**src/rtl/vc_fifo_param_if.sv**
```systemverilog
// Bundles the FIFO's request/data/status signals between a producer-consumer
// agent (master) and the FIFO itself (slave).
//
// Request semantics: wr_enable and rd_enable are one-cycle requests sampled on
// each rising clk edge. A read is taken only when the FIFO is not empty. A write
// is taken when the FIFO is not full, or when a read is taken on the same edge.
// A request that is not taken is dropped and raises the sticky error flag.
// A taken read presents its word on data_out, with valid_out high, one cycle later.
interface vc_fifo_param_if #(
    parameter int DATA_WIDTH = 6,
    parameter int ADDR_WIDTH = 4
);
    logic                  wr_enable;
    logic                  rd_enable;
    logic [DATA_WIDTH-1:0] data_in;
    logic [ADDR_WIDTH-1:0] umbral_af;
    logic [ADDR_WIDTH-1:0] umbral_ae;
    logic [DATA_WIDTH-1:0] data_out;
    logic                  valid_out;
    logic                  full;
    logic                  empty;
    logic                  almost_full;
    logic                  almost_empty;
    logic                  error;
    logic [ADDR_WIDTH:0]   fill_level;

    modport master (
        output wr_enable, rd_enable, data_in, umbral_af, umbral_ae,
        input  data_out, valid_out, full, empty, almost_full, almost_empty,
               error, fill_level
    );

    modport slave (
        input  wr_enable, rd_enable, data_in, umbral_af, umbral_ae,
        output data_out, valid_out, full, empty, almost_full, almost_empty,
               error, fill_level
    );
endinterface

```
**src/rtl/vc_fifo_param.sv**
```systemverilog
// Synchronous FIFO with 2**ADDR_WIDTH entries, a registered read port, and
// programmable almost-full/almost-empty thresholds. Dropped requests set a
// sticky error flag. The error flag is cleared by the asynchronous reset or
// by the synchronous init clear.
module vc_fifo_param #(
    parameter int DATA_WIDTH = 6,
    parameter int ADDR_WIDTH = 4
) (
    input  logic           clk,
    input  logic           reset,
    input  logic           init,
    vc_fifo_param_if.slave bus
);
    localparam int                  DEPTH   = 1 << ADDR_WIDTH;
    localparam logic [ADDR_WIDTH:0] DEPTH_L = (ADDR_WIDTH + 1)'(DEPTH);

    logic [DATA_WIDTH-1:0] mem [DEPTH];
    logic [ADDR_WIDTH-1:0] wr_ptr;
    logic [ADDR_WIDTH-1:0] rd_ptr;
    logic [ADDR_WIDTH:0]   fill_level;
    logic [DATA_WIDTH-1:0] data_out;
    logic                  valid_out;
    logic                  error;

    logic full;
    logic empty;
    logic rd_ok;
    logic wr_ok;
    logic req_rejected;

    // The status flags are decoded only from occupancy, so they can never
    // disagree with fill_level.
    assign full  = (fill_level == DEPTH_L);
    assign empty = (fill_level == '0);

    // A read is taken only when data is present, with no bypass from a
    // same-cycle write. A write into a full FIFO is still taken when a read
    // frees a slot on the same edge.
    assign rd_ok        = bus.rd_enable & ~empty;
    assign wr_ok        = bus.wr_enable & (~full | rd_ok);
    assign req_rejected = (bus.wr_enable & ~wr_ok) | (bus.rd_enable & ~rd_ok);

    // Storage is never cleared. Stale words are unreachable once the pointers reset.
    always_ff @(posedge clk) begin
        if (init && wr_ok) begin
            mem[wr_ptr] <= bus.data_in;
        end
    end

    // Pointers, occupancy, registered read port and sticky error.
    always_ff @(posedge clk or negedge reset) begin
        if (!reset) begin
            wr_ptr     <= '0;
            rd_ptr     <= '0;
            fill_level <= '0;
            data_out   <= '0;
            valid_out  <= 1'b0;
            error      <= 1'b0;
        end else if (!init) begin
            wr_ptr     <= '0;
            rd_ptr     <= '0;
            fill_level <= '0;
            data_out   <= '0;
            valid_out  <= 1'b0;
            error      <= 1'b0;
        end else begin
            if (wr_ok) begin
                wr_ptr <= wr_ptr + ADDR_WIDTH'(1);
            end
            if (rd_ok) begin
                data_out  <= mem[rd_ptr];
                valid_out <= 1'b1;
                rd_ptr    <= rd_ptr + ADDR_WIDTH'(1);
            end else begin
                data_out  <= '0;
                valid_out <= 1'b0;
            end
            case ({wr_ok, rd_ok})
                2'b10:   fill_level <= fill_level + (ADDR_WIDTH + 1)'(1);
                2'b01:   fill_level <= fill_level - (ADDR_WIDTH + 1)'(1);
                default: fill_level <= fill_level;
            endcase
            if (req_rejected) begin
                error <= 1'b1;
            end
        end
    end

    // Thresholds are widened by one bit so that DEPTH - umbral_af cannot wrap.
    assign bus.almost_full  = (fill_level >= (DEPTH_L - {1'b0, bus.umbral_af}));
    assign bus.almost_empty = (fill_level <= {1'b0, bus.umbral_ae});

    assign bus.full       = full;
    assign bus.empty      = empty;
    assign bus.fill_level = fill_level;
    assign bus.data_out   = data_out;
    assign bus.valid_out  = valid_out;
    assign bus.error      = error;
endmodule
```
**src/flat_wrapper.sv**
```systemverilog
// flat-port wrapper written by rule: the top's interface ports become plain ports
module vc_fifo_param_flat 
#(
    parameter int DATA_WIDTH = 6,
    parameter int ADDR_WIDTH = 4
)
  (clk, reset, init, bus_wr_enable, bus_rd_enable, bus_data_in, bus_umbral_af, bus_umbral_ae, bus_data_out, bus_valid_out, bus_full, bus_empty, bus_almost_full, bus_almost_empty, bus_error, bus_fill_level);
  vc_fifo_param_if #(.DATA_WIDTH(DATA_WIDTH), .ADDR_WIDTH(ADDR_WIDTH)) bus_i ();
  input  logic clk;
  input  logic reset;
  input  logic init;
  input wire logic [$bits(bus_i.wr_enable)-1:0] bus_wr_enable;
  input wire logic [$bits(bus_i.rd_enable)-1:0] bus_rd_enable;
  input wire logic [$bits(bus_i.data_in)-1:0] bus_data_in;
  input wire logic [$bits(bus_i.umbral_af)-1:0] bus_umbral_af;
  input wire logic [$bits(bus_i.umbral_ae)-1:0] bus_umbral_ae;
  output wire logic [$bits(bus_i.data_out)-1:0] bus_data_out;
  output wire logic [$bits(bus_i.valid_out)-1:0] bus_valid_out;
  output wire logic [$bits(bus_i.full)-1:0] bus_full;
  output wire logic [$bits(bus_i.empty)-1:0] bus_empty;
  output wire logic [$bits(bus_i.almost_full)-1:0] bus_almost_full;
  output wire logic [$bits(bus_i.almost_empty)-1:0] bus_almost_empty;
  output wire logic [$bits(bus_i.error)-1:0] bus_error;
  output wire logic [$bits(bus_i.fill_level)-1:0] bus_fill_level;
  assign bus_i.wr_enable = bus_wr_enable;
  assign bus_i.rd_enable = bus_rd_enable;
  assign bus_i.data_in = bus_data_in;
  assign bus_i.umbral_af = bus_umbral_af;
  assign bus_i.umbral_ae = bus_umbral_ae;
  assign bus_data_out = bus_i.data_out;
  assign bus_valid_out = bus_i.valid_out;
  assign bus_full = bus_i.full;
  assign bus_empty = bus_i.empty;
  assign bus_almost_full = bus_i.almost_full;
  assign bus_almost_empty = bus_i.almost_empty;
  assign bus_error = bus_i.error;
  assign bus_fill_level = bus_i.fill_level;
  vc_fifo_param #(.DATA_WIDTH(DATA_WIDTH), .ADDR_WIDTH(ADDR_WIDTH)) u_core (.clk(clk), .reset(reset), .init(init), .bus(bus_i));
endmodule
```
**config.mk**
```make
export PLATFORM = ihp-sg13g2
export DESIGN_NAME = vc_fifo_param_flat
export DESIGN_NICKNAME = d
export VERILOG_FILES = /design/src/rtl/vc_fifo_param_if.sv /design/src/rtl/vc_fifo_param.sv /design/src/flat_wrapper.sv
export SDC_FILE = /design/constraint.sdc
export NUM_CORES = 1
export LEC_CHECK = 0
export BUFFER_PORTS_ARGS = -buffer_cell sg13g2_buf_2
export CORE_MARGIN = 22
export CORE_UTILIZATION = 45
export CTS_BUF_LIST = sg13g2_buf_8 sg13g2_buf_16
export CTS_CLUSTER_SIZE = 5
export DETAILED_ROUTE_END_ITERATION = 16
export MAX_ROUTING_LAYER = Metal4
export PLACE_DENSITY_LB_ADDON = 0.2
export SETUP_SLACK_MARGIN = 0.15
export SLEW_MARGIN = 40
export SYNTH_ARGS = -nofsm -noshare
export SYNTH_HDL_FRONTEND = slang
export SYNTH_SLANG_ARGS = --single-unit
```
**constraint.sdc**
```tcl
create_clock -name clk -period 1.5 [get_ports clk]
set_clock_uncertainty 0.2 [all_clocks]
set_input_delay 0 -clock clk [delete_from_list [all_inputs] [get_ports clk]]
set_output_delay 0 -clock clk [all_outputs]
set_load 0.02 [all_outputs]
```
# Yosys cells after proc, flatten, opt, wreduce, memory -nomap -nowiden
# Memories as Yosys holds them, arrays and structs flattened.
# Cells that the tools add are included.
# Widths: inputs -> output; s select.
# word_totals
regBits	21
ramBits	96
output_inout_bits	17
wordCells	47
mem_count	1
# memory_table
name	words	width	read_ports	rd_clocked_by_memory_dff	write_ports	line	source
u_core.mem	16	6	1	0	1	vc_fifo_param.sv:17	logic [DATA_WIDTH-1:0] mem [DEPTH];
# op_classes
addsub	5
n_lt_le_gt_ge	2
n_eq_ne	7
mux	14
bitwise_logic	10
n_reduce_logical	2
# ops
operator	n
$mux 4	4
$mux 6	2
$pmux 5 s2	1
$add 4x1->4 const B	2
$mux 1	6
$ne 2x1->1 const B	3
$add 5x1->5 const B	1
$eq 5x5->1 const B	1
$ge 5x5->1	1
$le 5x4->1	1
$logic_not 5->1	1
$mux 5	1
$sub 5x1->5 const B	1
$sub 5x4->5 const A	1
$and 1x1->1	4
$not 1->1	4
$ne 3x1->1 const B	1
$eq 2x1->1 const B	1
$eq 2x2->1 const B	1
$or 1x1->1	2
$logic_and 1x1->1	1

# Longest topological paths before layout
# Gate-level depths: netlist of the first run.
# depth
ltp_word	10
mapped_depth	7
depth_no_buf	4

# Worst setup path after synthesis of the first run
# No wires, ideal clock.
# synth_timing
path_type	register to register
from	register u_core.fill_level[1], in the netlist u_core.bus.fill_level[1]
to	memory u_core.mem[1][0]
setup_ns	0.123
t_arrival_ns	1.118
path_slack_ns	0.059
stages_incl_launch_ff	8
path_buffers	3
path_cell_list	dfrbpq_1 -> buf_16 -> nor4_2 -> a21oi_2 -> buf_8 -> nand3_1 -> buf_8 -> mux2_2
# synth_between
elab_chain_len	8
elab_cells_between_ends	10
# synth_lines
item	line	source
start, declared	vc_fifo_param.sv:20	logic [ADDR_WIDTH:0] fill_level;
start signal, assigned	vc_fifo_param.sv:79	2'b10: fill_level <= fill_level + (ADDR_WIDTH + 1)'(1);
start signal, assigned	vc_fifo_param.sv:80	2'b01: fill_level <= fill_level - (ADDR_WIDTH + 1)'(1);
start signal, assigned	vc_fifo_param.sv:81	default: fill_level <= fill_level;
$logic_not 5->1	vc_fifo_param.sv:34	assign empty = (fill_level == '0);
$not 1->1	vc_fifo_param.sv:39	assign rd_ok = bus.rd_enable & ~empty;
$and 1x1->1	vc_fifo_param.sv:39	
$or 1x1->1 (*)	vc_fifo_param.sv:40	assign wr_ok = bus.wr_enable & (~full | rd_ok);
$and 1x1->1 (*)	vc_fifo_param.sv:40	
$logic_and 1x1->1 (*)	vc_fifo_param.sv:45	if (init && wr_ok) begin
$mux 1 (*)	vc_fifo_param.sv:45	
$mux 1 (not written as such) (*)	vc_fifo_param.sv:46	mem[wr_ptr] <= bus.data_in;
end, declared	vc_fifo_param.sv:17	
# Mark *: on every way between the ends. The rest lies on a longest branch, timed or not.

# Worst setup path after layout of the first run
# layout_timing
from	register u_core.fill_level[1], in the netlist u_core.bus.fill_level[1]
to	memory u_core.mem[12][0]
# Same word-level chain as after synthesis.

==> impl_results.md, run 1 <==
* Outcome: finished with violations
* Failing checks: fanout limit
* Seq cells post-synth at 117
* Initial drt markers at 159
* CP Class: reg -> reg
* Max Used Layer: Metal4
* DR pass1 iterations at 4
* DR WL Metal4 at 167 um
* Placed inst area at 0.01140 mm^2
* Synthesis Warnings at 1
* Slew Limit Fails at 0
* Worst-path maximum fanout at 8
* Post-route clock period utilization at 98.45%
* Cell Area, Synth at 0.01065 mm^2
* Least-Margin Pin Slew at 0.2938 ns
* Static leakage at 708.2 nW
* CP Data Arrival Time at 1.52 ns
* ANT nets after route at 0
* Die area at 0.03914 mm^2
* Post-route minimum period at 1.477 ns
* Max-fanout violation count at 1
* Hold slack at 0.02912 ns
* Pint at 8.569 mW
* Drt total wl at 19.58 mm
* Fillcell total at 1110
* I/O Pins at 36
* WL Metal2 at 10.85 mm
* # diodes at 0
* Final instance area at 0.01385 mm^2
* HP Class: in -> reg
* Clk buf depth at 3
* Clock root cell: buf_8
* Largest net degree at the start of global routing at 17
* Mapped Cells at 426
* Wire length per cell at 29.40 um
* Via density at 5.814
* Worst vdd ir at 0.008125 V
* Htree depth at 5
* Final core utilization at 59.64%
* CP Launch Type: register
* Placed Cells at 560
* Tap Count at 0
* Avg Inst Size Synth at 25.00 um^2
* Port buffer count at 35
* Wire length of the first global-routing pass at 30.04 mm
* Register area share after synthesis at 53.83%
* Sink Count at 117
* Residual DRC at 0
* Clk pin slew, worst setup/hold paths at 0.02 ns
* Cell Pwr Density at 755.4 mW/mm^2
* Rel. slew slack at 88.28%
* Logic pwr share at 12.7%
* # Max-Cap Violations at 0
* Initial Util at 45.85%
* Fraction of layout cells with a size suffix above 1 at 24.32%
* Post-route setup slack at 0.02322 ns
* Routability cong. at 0.5828
* Endpoints failing hold at 0
* Initial antenna violation count at 0
* Num CTS Buffers at 49
* Die X at 197.8 um
* RSZ-0062 raised after global routing: true
* Fin cells at 666
* # rows at 40
* Peak Freq at 677.2 MHz
* Syn-to-layout area delta at 30.07%
* Detailed placement HPWL at 13.42 mm
* Clk Latency, worst-skew pair at 0.37 ns
* Final setup vio count at 0
* Main synth FF type: dfrbpq_1
* Sequential Power Share at 45.0%
* Tot GR Track Use at 9.512%
* Worst EP required at 1.54 ns
* Switching pwr at 1.893 mW
* Clock share of power at 42.3%
* Global route overflow at 0
* CTS tree: built
* DR vias at 3872
* Switching share of power at 18.09%
* Setup WS pre-CTS at -0.1005 ns
* Metal3 WL at 8.563 mm
* Library cells used by synthesis at 35
* Die Ht at 197.8 um
* Core Footprint at 0.02322 mm^2
* Fin nets at 676
* Setup crit end kind: register
* Vias in the first global route at 4217
-- cells in the mapped netlist (3+ instances only) --
cell           number  area (um^2)
nand4_1             7        76.20
and2_1             13        117.9
buf_1              14        101.6
nand2_1             6        43.55
nor2_1             15        108.9
buf_4              11        159.7
a21oi_1             8        72.58
xnor2_1             4        58.06
a221oi_1            3        43.55
nor2b_1             7        63.50
mux2_2             13        259.5
dfrbpq_1          117         5732
o21ai_1            17        154.2
or3_1               3        38.10
mux2_1             88         1597
buf_8              12        283.0
dlygate4sd2_1       3        43.55
nand2b_1            3        27.22
nor3_1              3        27.22
a22oi_1             4        43.39
nand3_1            12        108.9
and3_1              4        50.80
mux4_1             30         1143
buf_2               8        72.58
inv_1              11        59.88
-- final cells by class --
cell class                 instances  area (um^2)  share of cell area (%)
clock buffer                      49         1504                   10.86
clock inverter                    11        59.88                  0.4323
inverter                          11        63.50                  0.4585
multi-input combinational        248         4159                   30.02
sequential                       117         5741                   41.45
tie                               96        696.7                   5.030
timing repair buffer             134         1628                   11.75
-- cells by family (layout without fill, tap and decap cells) --
logic type	Yosys count	after routing	share of synthesized area [%]
mux	131	131	28.17
flops	117	117	53.83
simple gates	80	80	7.122
other cells	1	96	0.06816
buf+inv	60	205	7.190
xor+xnor	4	4	0.5452
compound gates	33	33	3.083
-- stage by stage --
stage	setup TNS [ns]	total power, mW
after detailed placement	-1.818	5.790
final	0	10.46
after floorplan	0	5.542
after global placement	-1.108	5.775
after CTS	0	10.33
after global routing	-0.1811	10.79
-- layer usage --
layer,up-vias,global-route usage [%]
Metal1,2043,-
Metal2,1775,16.97
Metal3,54,11.10
Metal4,0,0
Metal5,-,-
-- critical path, stage by stage (launching register included) --
cell,delay [ns]
dfrbpq_2,0.19
buf_4,0.08
nor4_2,0.16
a21oi_2,0.16
buf_2,0.12
buf_8,0.08
nand3_1,0.08
buf_4,0.12
mux2_1,0.16
-- placed cells by master (no fill, tap or decap), drive strengths merged, types with 6 or more instances in the layout --
cell type / count
mux4: 30
dfrbpq: 117
and2: 13
nand4: 7
mux2: 101
o21ai: 17
nor2b: 7
a21oi: 9
dlygate4sd3: 12
tiehi: 96
nand3: 12
inv: 22
nand2: 6
buf: 171
nor2: 16
-- final timing paths --
| kind | from | to | slack [ns] | cells after the start |
|---|---|---|---|---|
| worst max-delay path | u_core.bus.fill_level[1] | u_core.mem[12][0] | 0.02 | 8 |
| worst min-delay path | init | u_core.bus.fill_level[1] | 0.03 | 4 |
| worst max register to register | u_core.bus.fill_level[1] | u_core.mem[12][0] | 0.02 | 8 |
| worst min register to register | u_core.bus.error | u_core.bus.error | 0.09 | 2 |
| max in group asynchronous | reset | u_core.rd_ptr[2] | 0.67 | 3 |
| min in group asynchronous | reset | u_core.bus.fill_level[3] | 0.06 | 2 |
-- state kept, by name, indices dropped and copies added, names as in the netlist --
name                   cells
u_core.bus.fill_level      5
u_core.mem                96
u_core.wr_ptr              4
u_core.bus.valid_out       1
u_core.bus.data_out        6
u_core.bus.error           1
u_core.rd_ptr              4
-- power by group through the flow --
stage,Clock [mW],Sequential (mW),Combinational (mW)
floorplan,0,4.73,0.811
global placement,0,4.73,1.05
detailed placement,0,4.74,1.06
CTS,4.46,4.71,1.17
global route,4.64,4.72,1.42
finish,4.43,4.71,1.33
-- timing repair --
item	4_1_cts	5_1_grt
endpoints found under the setup margin	105	114
hold buffers	11	1
setup buffers	26	8
pin swaps	14	14
gates cloned	0	0
gates resized for setup	32	23
endpoints found under the hold margin	129	1
(Power assumes the default switching activity.)
==> run 2, diff against run 1 <==
ABC_AREA = 1   (was not set)
CORE_ASPECT_RATIO = 2   (was not set)
==> impl_results.md, run 2 <==
* Final setup vio count at 0
* Wire length of the first global-routing pass at 37.07 mm
* Die area at 0.03925 mm^2
* Top reg by flops: u_core.mem
* Port buffer count at 35
* Sink Count at 117
* Clk pin slew, worst setup/hold paths at 0.02 ns
* Global route overflow at 0
* Syn-to-layout area delta at 43.11%
* Htree depth at 5
* Initial drt markers at 358
* Vias in the first global route at 5235
* Max-fanout violation count at 1
* CP Class: reg -> reg
* # rows at 56
* Seq. cell area at 0.005744 mm^2
* Critical path, cell by cell: nor2_2, and3_2, nand2_2, nand3_1, buf_8, nor3_2, buf_8, nand2_2, buf_8, o21ai_1
* CP Data Arrival Time at 1.46 ns
* Most frequent cells in the layout: 112 x o21ai_1, 110 x dfrbpq_1, 97 x nand2_1
* # diodes at 0
* Routability cong. at 0.6566
* Register area share after synthesis at 55.09%
* DR pass1 iterations at 4
* Endpoints failing hold at 18
* Buffers & Inverters on Critical Path at 3
* Post-route minimum period at 1.436 ns
* Main synth FF type: dfrbpq_1
* Num CTS Buffers at 49
* Die Ht at 259.0 um
* Rel. slew slack at 86.76%
* ANT nets after route at 0
* CP Launch Type: register
* Most common cell in the synthesized netlist: nand2_1
* Top Family by Delay on Critical Path: simple AND/OR/NAND/NOR gates
* Mapped Cells at 653
* Core Footprint at 0.02266 mm^2
* Hold buffer count at cts at 9
* Setup WS pre-CTS at 0.01874 ns
* Die X at 151.5 um
* Multi-input gate area at 0.004244 mm^2
* HP Class: in -> reg
* Fillcell total at 1111
* Top post-synthesis cells by count: 143 x nand2_1, 117 x dfrbpq_1, 112 x o21ai_1, 58 x nand3_1, 47 x nand2b_1
* Synthesis Warnings at 1
* Least-Margin Pin Slew at 0.3321 ns
* Post-route setup slack at 0.06411 ns
* Placed inst area at 0.01186 mm^2
* Cell Pwr Density at 776.4 mW/mm^2
* Final instance area at 0.01489 mm^2
* Critical Path Max Stage Delay at 0.19 ns
* Post-route clock period utilization at 95.73%
* Tap Count at 0
* Drt total wl at 24.95 mm
* Biggest regs: u_core.mem: 96 flops, u_core.bus.data_out: 6 flops, u_core.bus.fill_level: 5 flops
* Clk Latency, worst-skew pair at 0.36 ns
* Slowest-stage cell, CP: dfrbpq_2
* Top cells by area, synth: dfrbpq_1 55%, nand2_1 10%, o21ai_1 9.8%
* Static leakage at 608.6 nW
* Wire length per cell at 26.37 um
* Tot GR Track Use at 11.99%
* DR vias at 5620
* Detailed placement HPWL at 17.89 mm
* Fraction of layout cells with a size suffix above 1 at 28.12%
* I/O Pins at 36
* Avg Inst Size Synth at 15.93 um^2
* Seq cells post-synth at 117
* Outcome: finished with violations
* Setup TNS at 0 ns
* Synth top area share at 55.09%
* Clk buf depth at 3
* Residual DRC at 0
* Initial Util at 45.92%
* Library cells used by synthesis at 29
* Most common cell on crit path: buf_8
* Initial antenna violation count at 0
* Cell Area, Synth at 0.01040 mm^2
* Peak Freq at 696.4 MHz
* Worst-path maximum fanout at 8
* Largest register FFs at 96
* Largest net degree at the start of global routing at 17
* Yosys top cell by area: dfrbpq_1
* Most common cell after layout, fill and taps aside: o21ai_1
* CTS tree: built
* Via density at 5.941
* Hold slack at -0.3146 ns
* Clock root cell: buf_8
* Fin nets at 956
* Worst EP required at 1.52 ns
* # Max-Cap Violations at 0
* Slew Limit Fails at 0
* Setup crit end kind: register
* Worst vdd ir at 0.01345 V
* RSZ-0062 raised after global routing: true
* Failing checks: hold timing, fanout limit
run 2: cell count changes in the layout (fill, tap and decap cells not counted), moves of 24 or more:
cell      delta
buf_8       +24
mux2_1      -88
mux4_1      -30
nand2_1     +92
nand2_2     +57
nand2b_1    +44
nand3_1     +46
o21ai_1     +95
run 2: cell type report:
cell class | count | share of cell area (%)
flip-flops and latches | 117 | 38.58
multi-input cells | 460 | 28.50
repair buffers | 180 | 16.20
clock buffers | 49 | 10.10
tie cells | 96 | 4.679
inverters | 33 | 1.535
clock inverters | 11 | 0.4021
run 2: layer usage:
layer / track usage [%] / wire (um)
Metal5: - / 0
Metal4: 0.7528 / 1949
Metal3: 10.54 / 8740
Metal2: 25.21 / 14260
run 2: cell families after synthesis:
logic type / after synthesis / share of synthesized area (%)
flops: 117 / 55.09
simple gates: 302 / 24.12
buf+inv: 75 / 6.331
compound gates: 156 / 14.11
xor+xnor: 2 / 0.2790
other cells: 1 / 0.06976
run 2: timing repair:
| action | 4_1_cts | 5_1_grt |
|---|---|---|
| gates resized for setup | 60 | 102 |
| hold endpoints to repair | 134 | 17 |
| endpoints found under the setup margin | 109 | 112 |
| gates cloned | 0 | 0 |
| pin swaps | 14 | 26 |
| setup buffers | 31 | 17 |
run 2: path summary, 6_finish.rpt:
kind,startpoint,end,slack [ns],cells after the start
worst max-delay path,u_core.bus.fill_level[1],u_core.mem[12][0],0.06,10
worst min-delay path,bus_rd_enable,u_core.rd_ptr[2],-0.31,3
worst max register to register,u_core.bus.fill_level[1],u_core.mem[12][0],0.06,10
worst min register to register,u_core.mem[5][0],u_core.mem[5][0],0.08,2
max in group asynchronous,reset,u_core.wr_ptr[3],0.71,3
min in group asynchronous,reset,u_core.rd_ptr[2],0.09,2
run 2: worst register-to-register path, stage by stage, from the launching register on:
cell	delay [ns]
dfrbpq_2	0.19
nor2_2	0.04
and3_2	0.09
nand2_2	0.03
nand3_1	0.11
buf_8	0.12
nor3_2	0.09
buf_8	0.12
nand2_2	0.10
buf_8	0.12
o21ai_1	0.10
run 2: through the flow:
step / instances / utilization, % / power [mW]
3_3_place_gp: 829 / 52.35 / 6.512
6_report: 946 / 65.71 / 11.56
2_1_floorplan: 748 / - / 5.897
3_5_place_dp: 829 / 52.35 / 6.543
4_1_cts: 929 / 62.48 / 11.12
5_1_grt: 946 / 65.71 / 11.96
run 2: power by group:
part	switching [mW]	internal, mW	total (mW)
sequential	0.152	4.72	4.87
combinational	1.22	1.04	2.26
clock	1.25	3.17	4.43
==> run 3, diff against run 2 <==
PLACE_DENSITY_LB_ADDON = not set   (was 0.2)
==> impl_results.md, run 3 (same netlist as run 2, synthesis figures left out) <==
* Hold Path Sink: u_core.rd_ptr[2]
* Residual DRC at 0
* Port buffer count at 35
* Most common cell on crit path: buf_8
* Worst vdd ir at 0.01689 V
* Critical Path Max Stage Delay at 0.20 ns
* I/O Pins at 36
* CTS tree: built
* CP Class: reg -> reg
* DR vias at 5624
* Drt total wl at 25.04 mm
* Via density at 5.977
* # Max-Cap Violations at 0
* Wire length per cell at 26.61 um
* # rows at 56
* Metal3 WL at 8.455 mm
* Worst-path maximum fanout at 8
* Htree depth at 5
* Die Ht at 259.0 um
* Clk buf depth at 3
* Peak Freq at 688.8 MHz
* Outcome: finished with violations
* Slowest-stage cell, CP: dfrbpq_2
* Initial antenna violation count at 0
* Most common cell after layout, fill and taps aside: o21ai_1
* HP Class: in -> reg
* Post-route clock period utilization at 96.79%
* Slew Limit Fails at 0
* Most frequent cells in the layout: 112 x o21ai_1, 110 x dfrbpq_1, 105 x nand2_1
* Die area at 0.03925 mm^2
* Largest net degree at the start of global routing at 17
* Critical path, cell by cell: nor2_2, and3_2, nand2_2, nand3_1, buf_8, buf_1, nor2_2, buf_8, nand2_2, buf_8, o21ai_1
* Clock root cell: buf_8
* Die X at 151.5 um
* Vias in the first global route at 5225
* Wire length of the first global-routing pass at 37.09 mm
* Tot GR Track Use at 12.10%
* DR WL Metal4 at 1.964 mm
* Biggest regs: u_core.mem: 96 flops, u_core.bus.data_out: 6 flops, u_core.bus.fill_level: 5 flops
* Initial drt markers at 448
* Sink Count at 117
* Core Footprint at 0.02266 mm^2
* Routability cong. at 0.6591
* Placed inst area at 0.01175 mm^2
* Clk pin slew, worst setup/hold paths at 0.02 ns
* WL Metal2 at 14.62 mm
* CP Data Arrival Time at 1.48 ns
* Worst EP required at 1.53 ns
* WHS Path Cells at 3
* Syn-to-layout area delta at 39.87%
* Critical R2R Launch: u_core.bus.fill_level[1]
* Largest register FFs at 96
* Final instance area at 0.01455 mm^2
* Fraction of layout cells with a size suffix above 1 at 25.50%
* Setup crit end kind: register
* Worst Reg-to-Reg Cells at 11
* Cell Pwr Density at 785.2 mW/mm^2
* # diodes at 0
* Critical hold path startpoint: bus_rd_enable
* Num CTS Buffers at 49
* Max-fanout violation count at 1
* R2r setup slk at 0.05 ns
* Worst R2R End: u_core.mem[3][5]
* Top reg by flops: u_core.mem
* Initial Util at 45.92%
* Tap Count at 0
* Hold slack at -0.3111 ns
* Least-Margin Pin Slew at 0.3577 ns
* Endpoints failing hold at 18
* Failing checks: hold timing, fanout limit
* Static leakage at 618.3 nW
* RSZ-0062 raised after global routing: true
* Rel. slew slack at 85.74%
* DR pass1 iterations at 4
* Detailed placement HPWL at 17.96 mm
* Post-route minimum period at 1.452 ns
* ANT nets after route at 0
* Fin nets at 951
* CP Launch Type: register
* Global route overflow at 0
* Clk Latency, worst-skew pair at 0.37 ns
* Final setup vio count at 0
==> run 3: layer usage <==
metal   up-vias  share of wire (%)  global-route usage (%)
Metal5        -                  0                       -
Metal4        0                7.8                   1.267
Metal3      232                 34                   9.960
Metal2     2638                 58                   25.85
Metal1     2754                  -                       -
==> run 3: worst max-delay path by stage <==
stage	cells past startpoint	from	slack, ns	to
CTS	10	u_core.bus.fill_level[1]	0.08	u_core.mem[10][1]
global route	11	u_core.bus.fill_level[0]	-0.05	u_core.mem[3][5]
floorplan	10	u_core.bus.fill_level[2]	0.08	u_core.mem[10][5]
detailed placement	9	u_core.bus.fill_level[1]	-0.05	u_core.mem[0][3]
finish	11	u_core.bus.fill_level[1]	0.05	u_core.mem[3][5]
global placement	9	u_core.bus.fill_level[1]	-0.01	u_core.mem[0][4]
==> run 3: final cells by class <==
type / instances / area (um^2)
clock buffers: 49 / 1504
tie cells: 96 / 696.7
fillers: 1135 / 8107
clock inverters: 11 / 59.88
flip-flops and latches: 117 / 5744
repair buffers: 175 / 2101
inverters: 33 / 212.3
multi-input cells: 460 / 4233
==> run 3: report_power, final <==
part | internal (mW) | switching, mW | total [mW]
combinational | 0.863 | 1.24 | 2.10
sequential | 4.71 | 0.159 | 4.87
clock | 3.18 | 1.27 | 4.45
total | 8.75 | 2.67 | 11.4
==> run 3: timing repair <==
item                       4_1_cts  5_1_grt
pin swaps                        9       30
hold buffers                     9        2
setup endpoints to repair      101      111
hold endpoints to repair       135       19
resized for setup               60       73
setup buffers                   27       18
==> run 3: through the flow <==
step                       TNS, ns  instances  power [mW]  worst slack (ns)  util (%)
after floorplan                  0        748       5.897           0.08342         -
after global placement    -0.03542        825       6.545          -0.01276     51.85
after detailed placement   -0.2056        825       6.573          -0.04673     51.85
after CTS                        0        921       11.14           0.08352     61.63
after global routing       -0.6097        941       11.79          -0.05051     64.22
final                            0        941       11.43           0.04819     64.22
==> run 3: worst max-delay path: cells and delay by family (launching register included) <==
family | cells | cell delay, ns
AO/OA/AOI/OAI | 1 | 0.10
flip-flops | 1 | 0.20
buffers and inverters | 4 | 0.40
AND/OR/NAND/NOR | 6 | 0.42
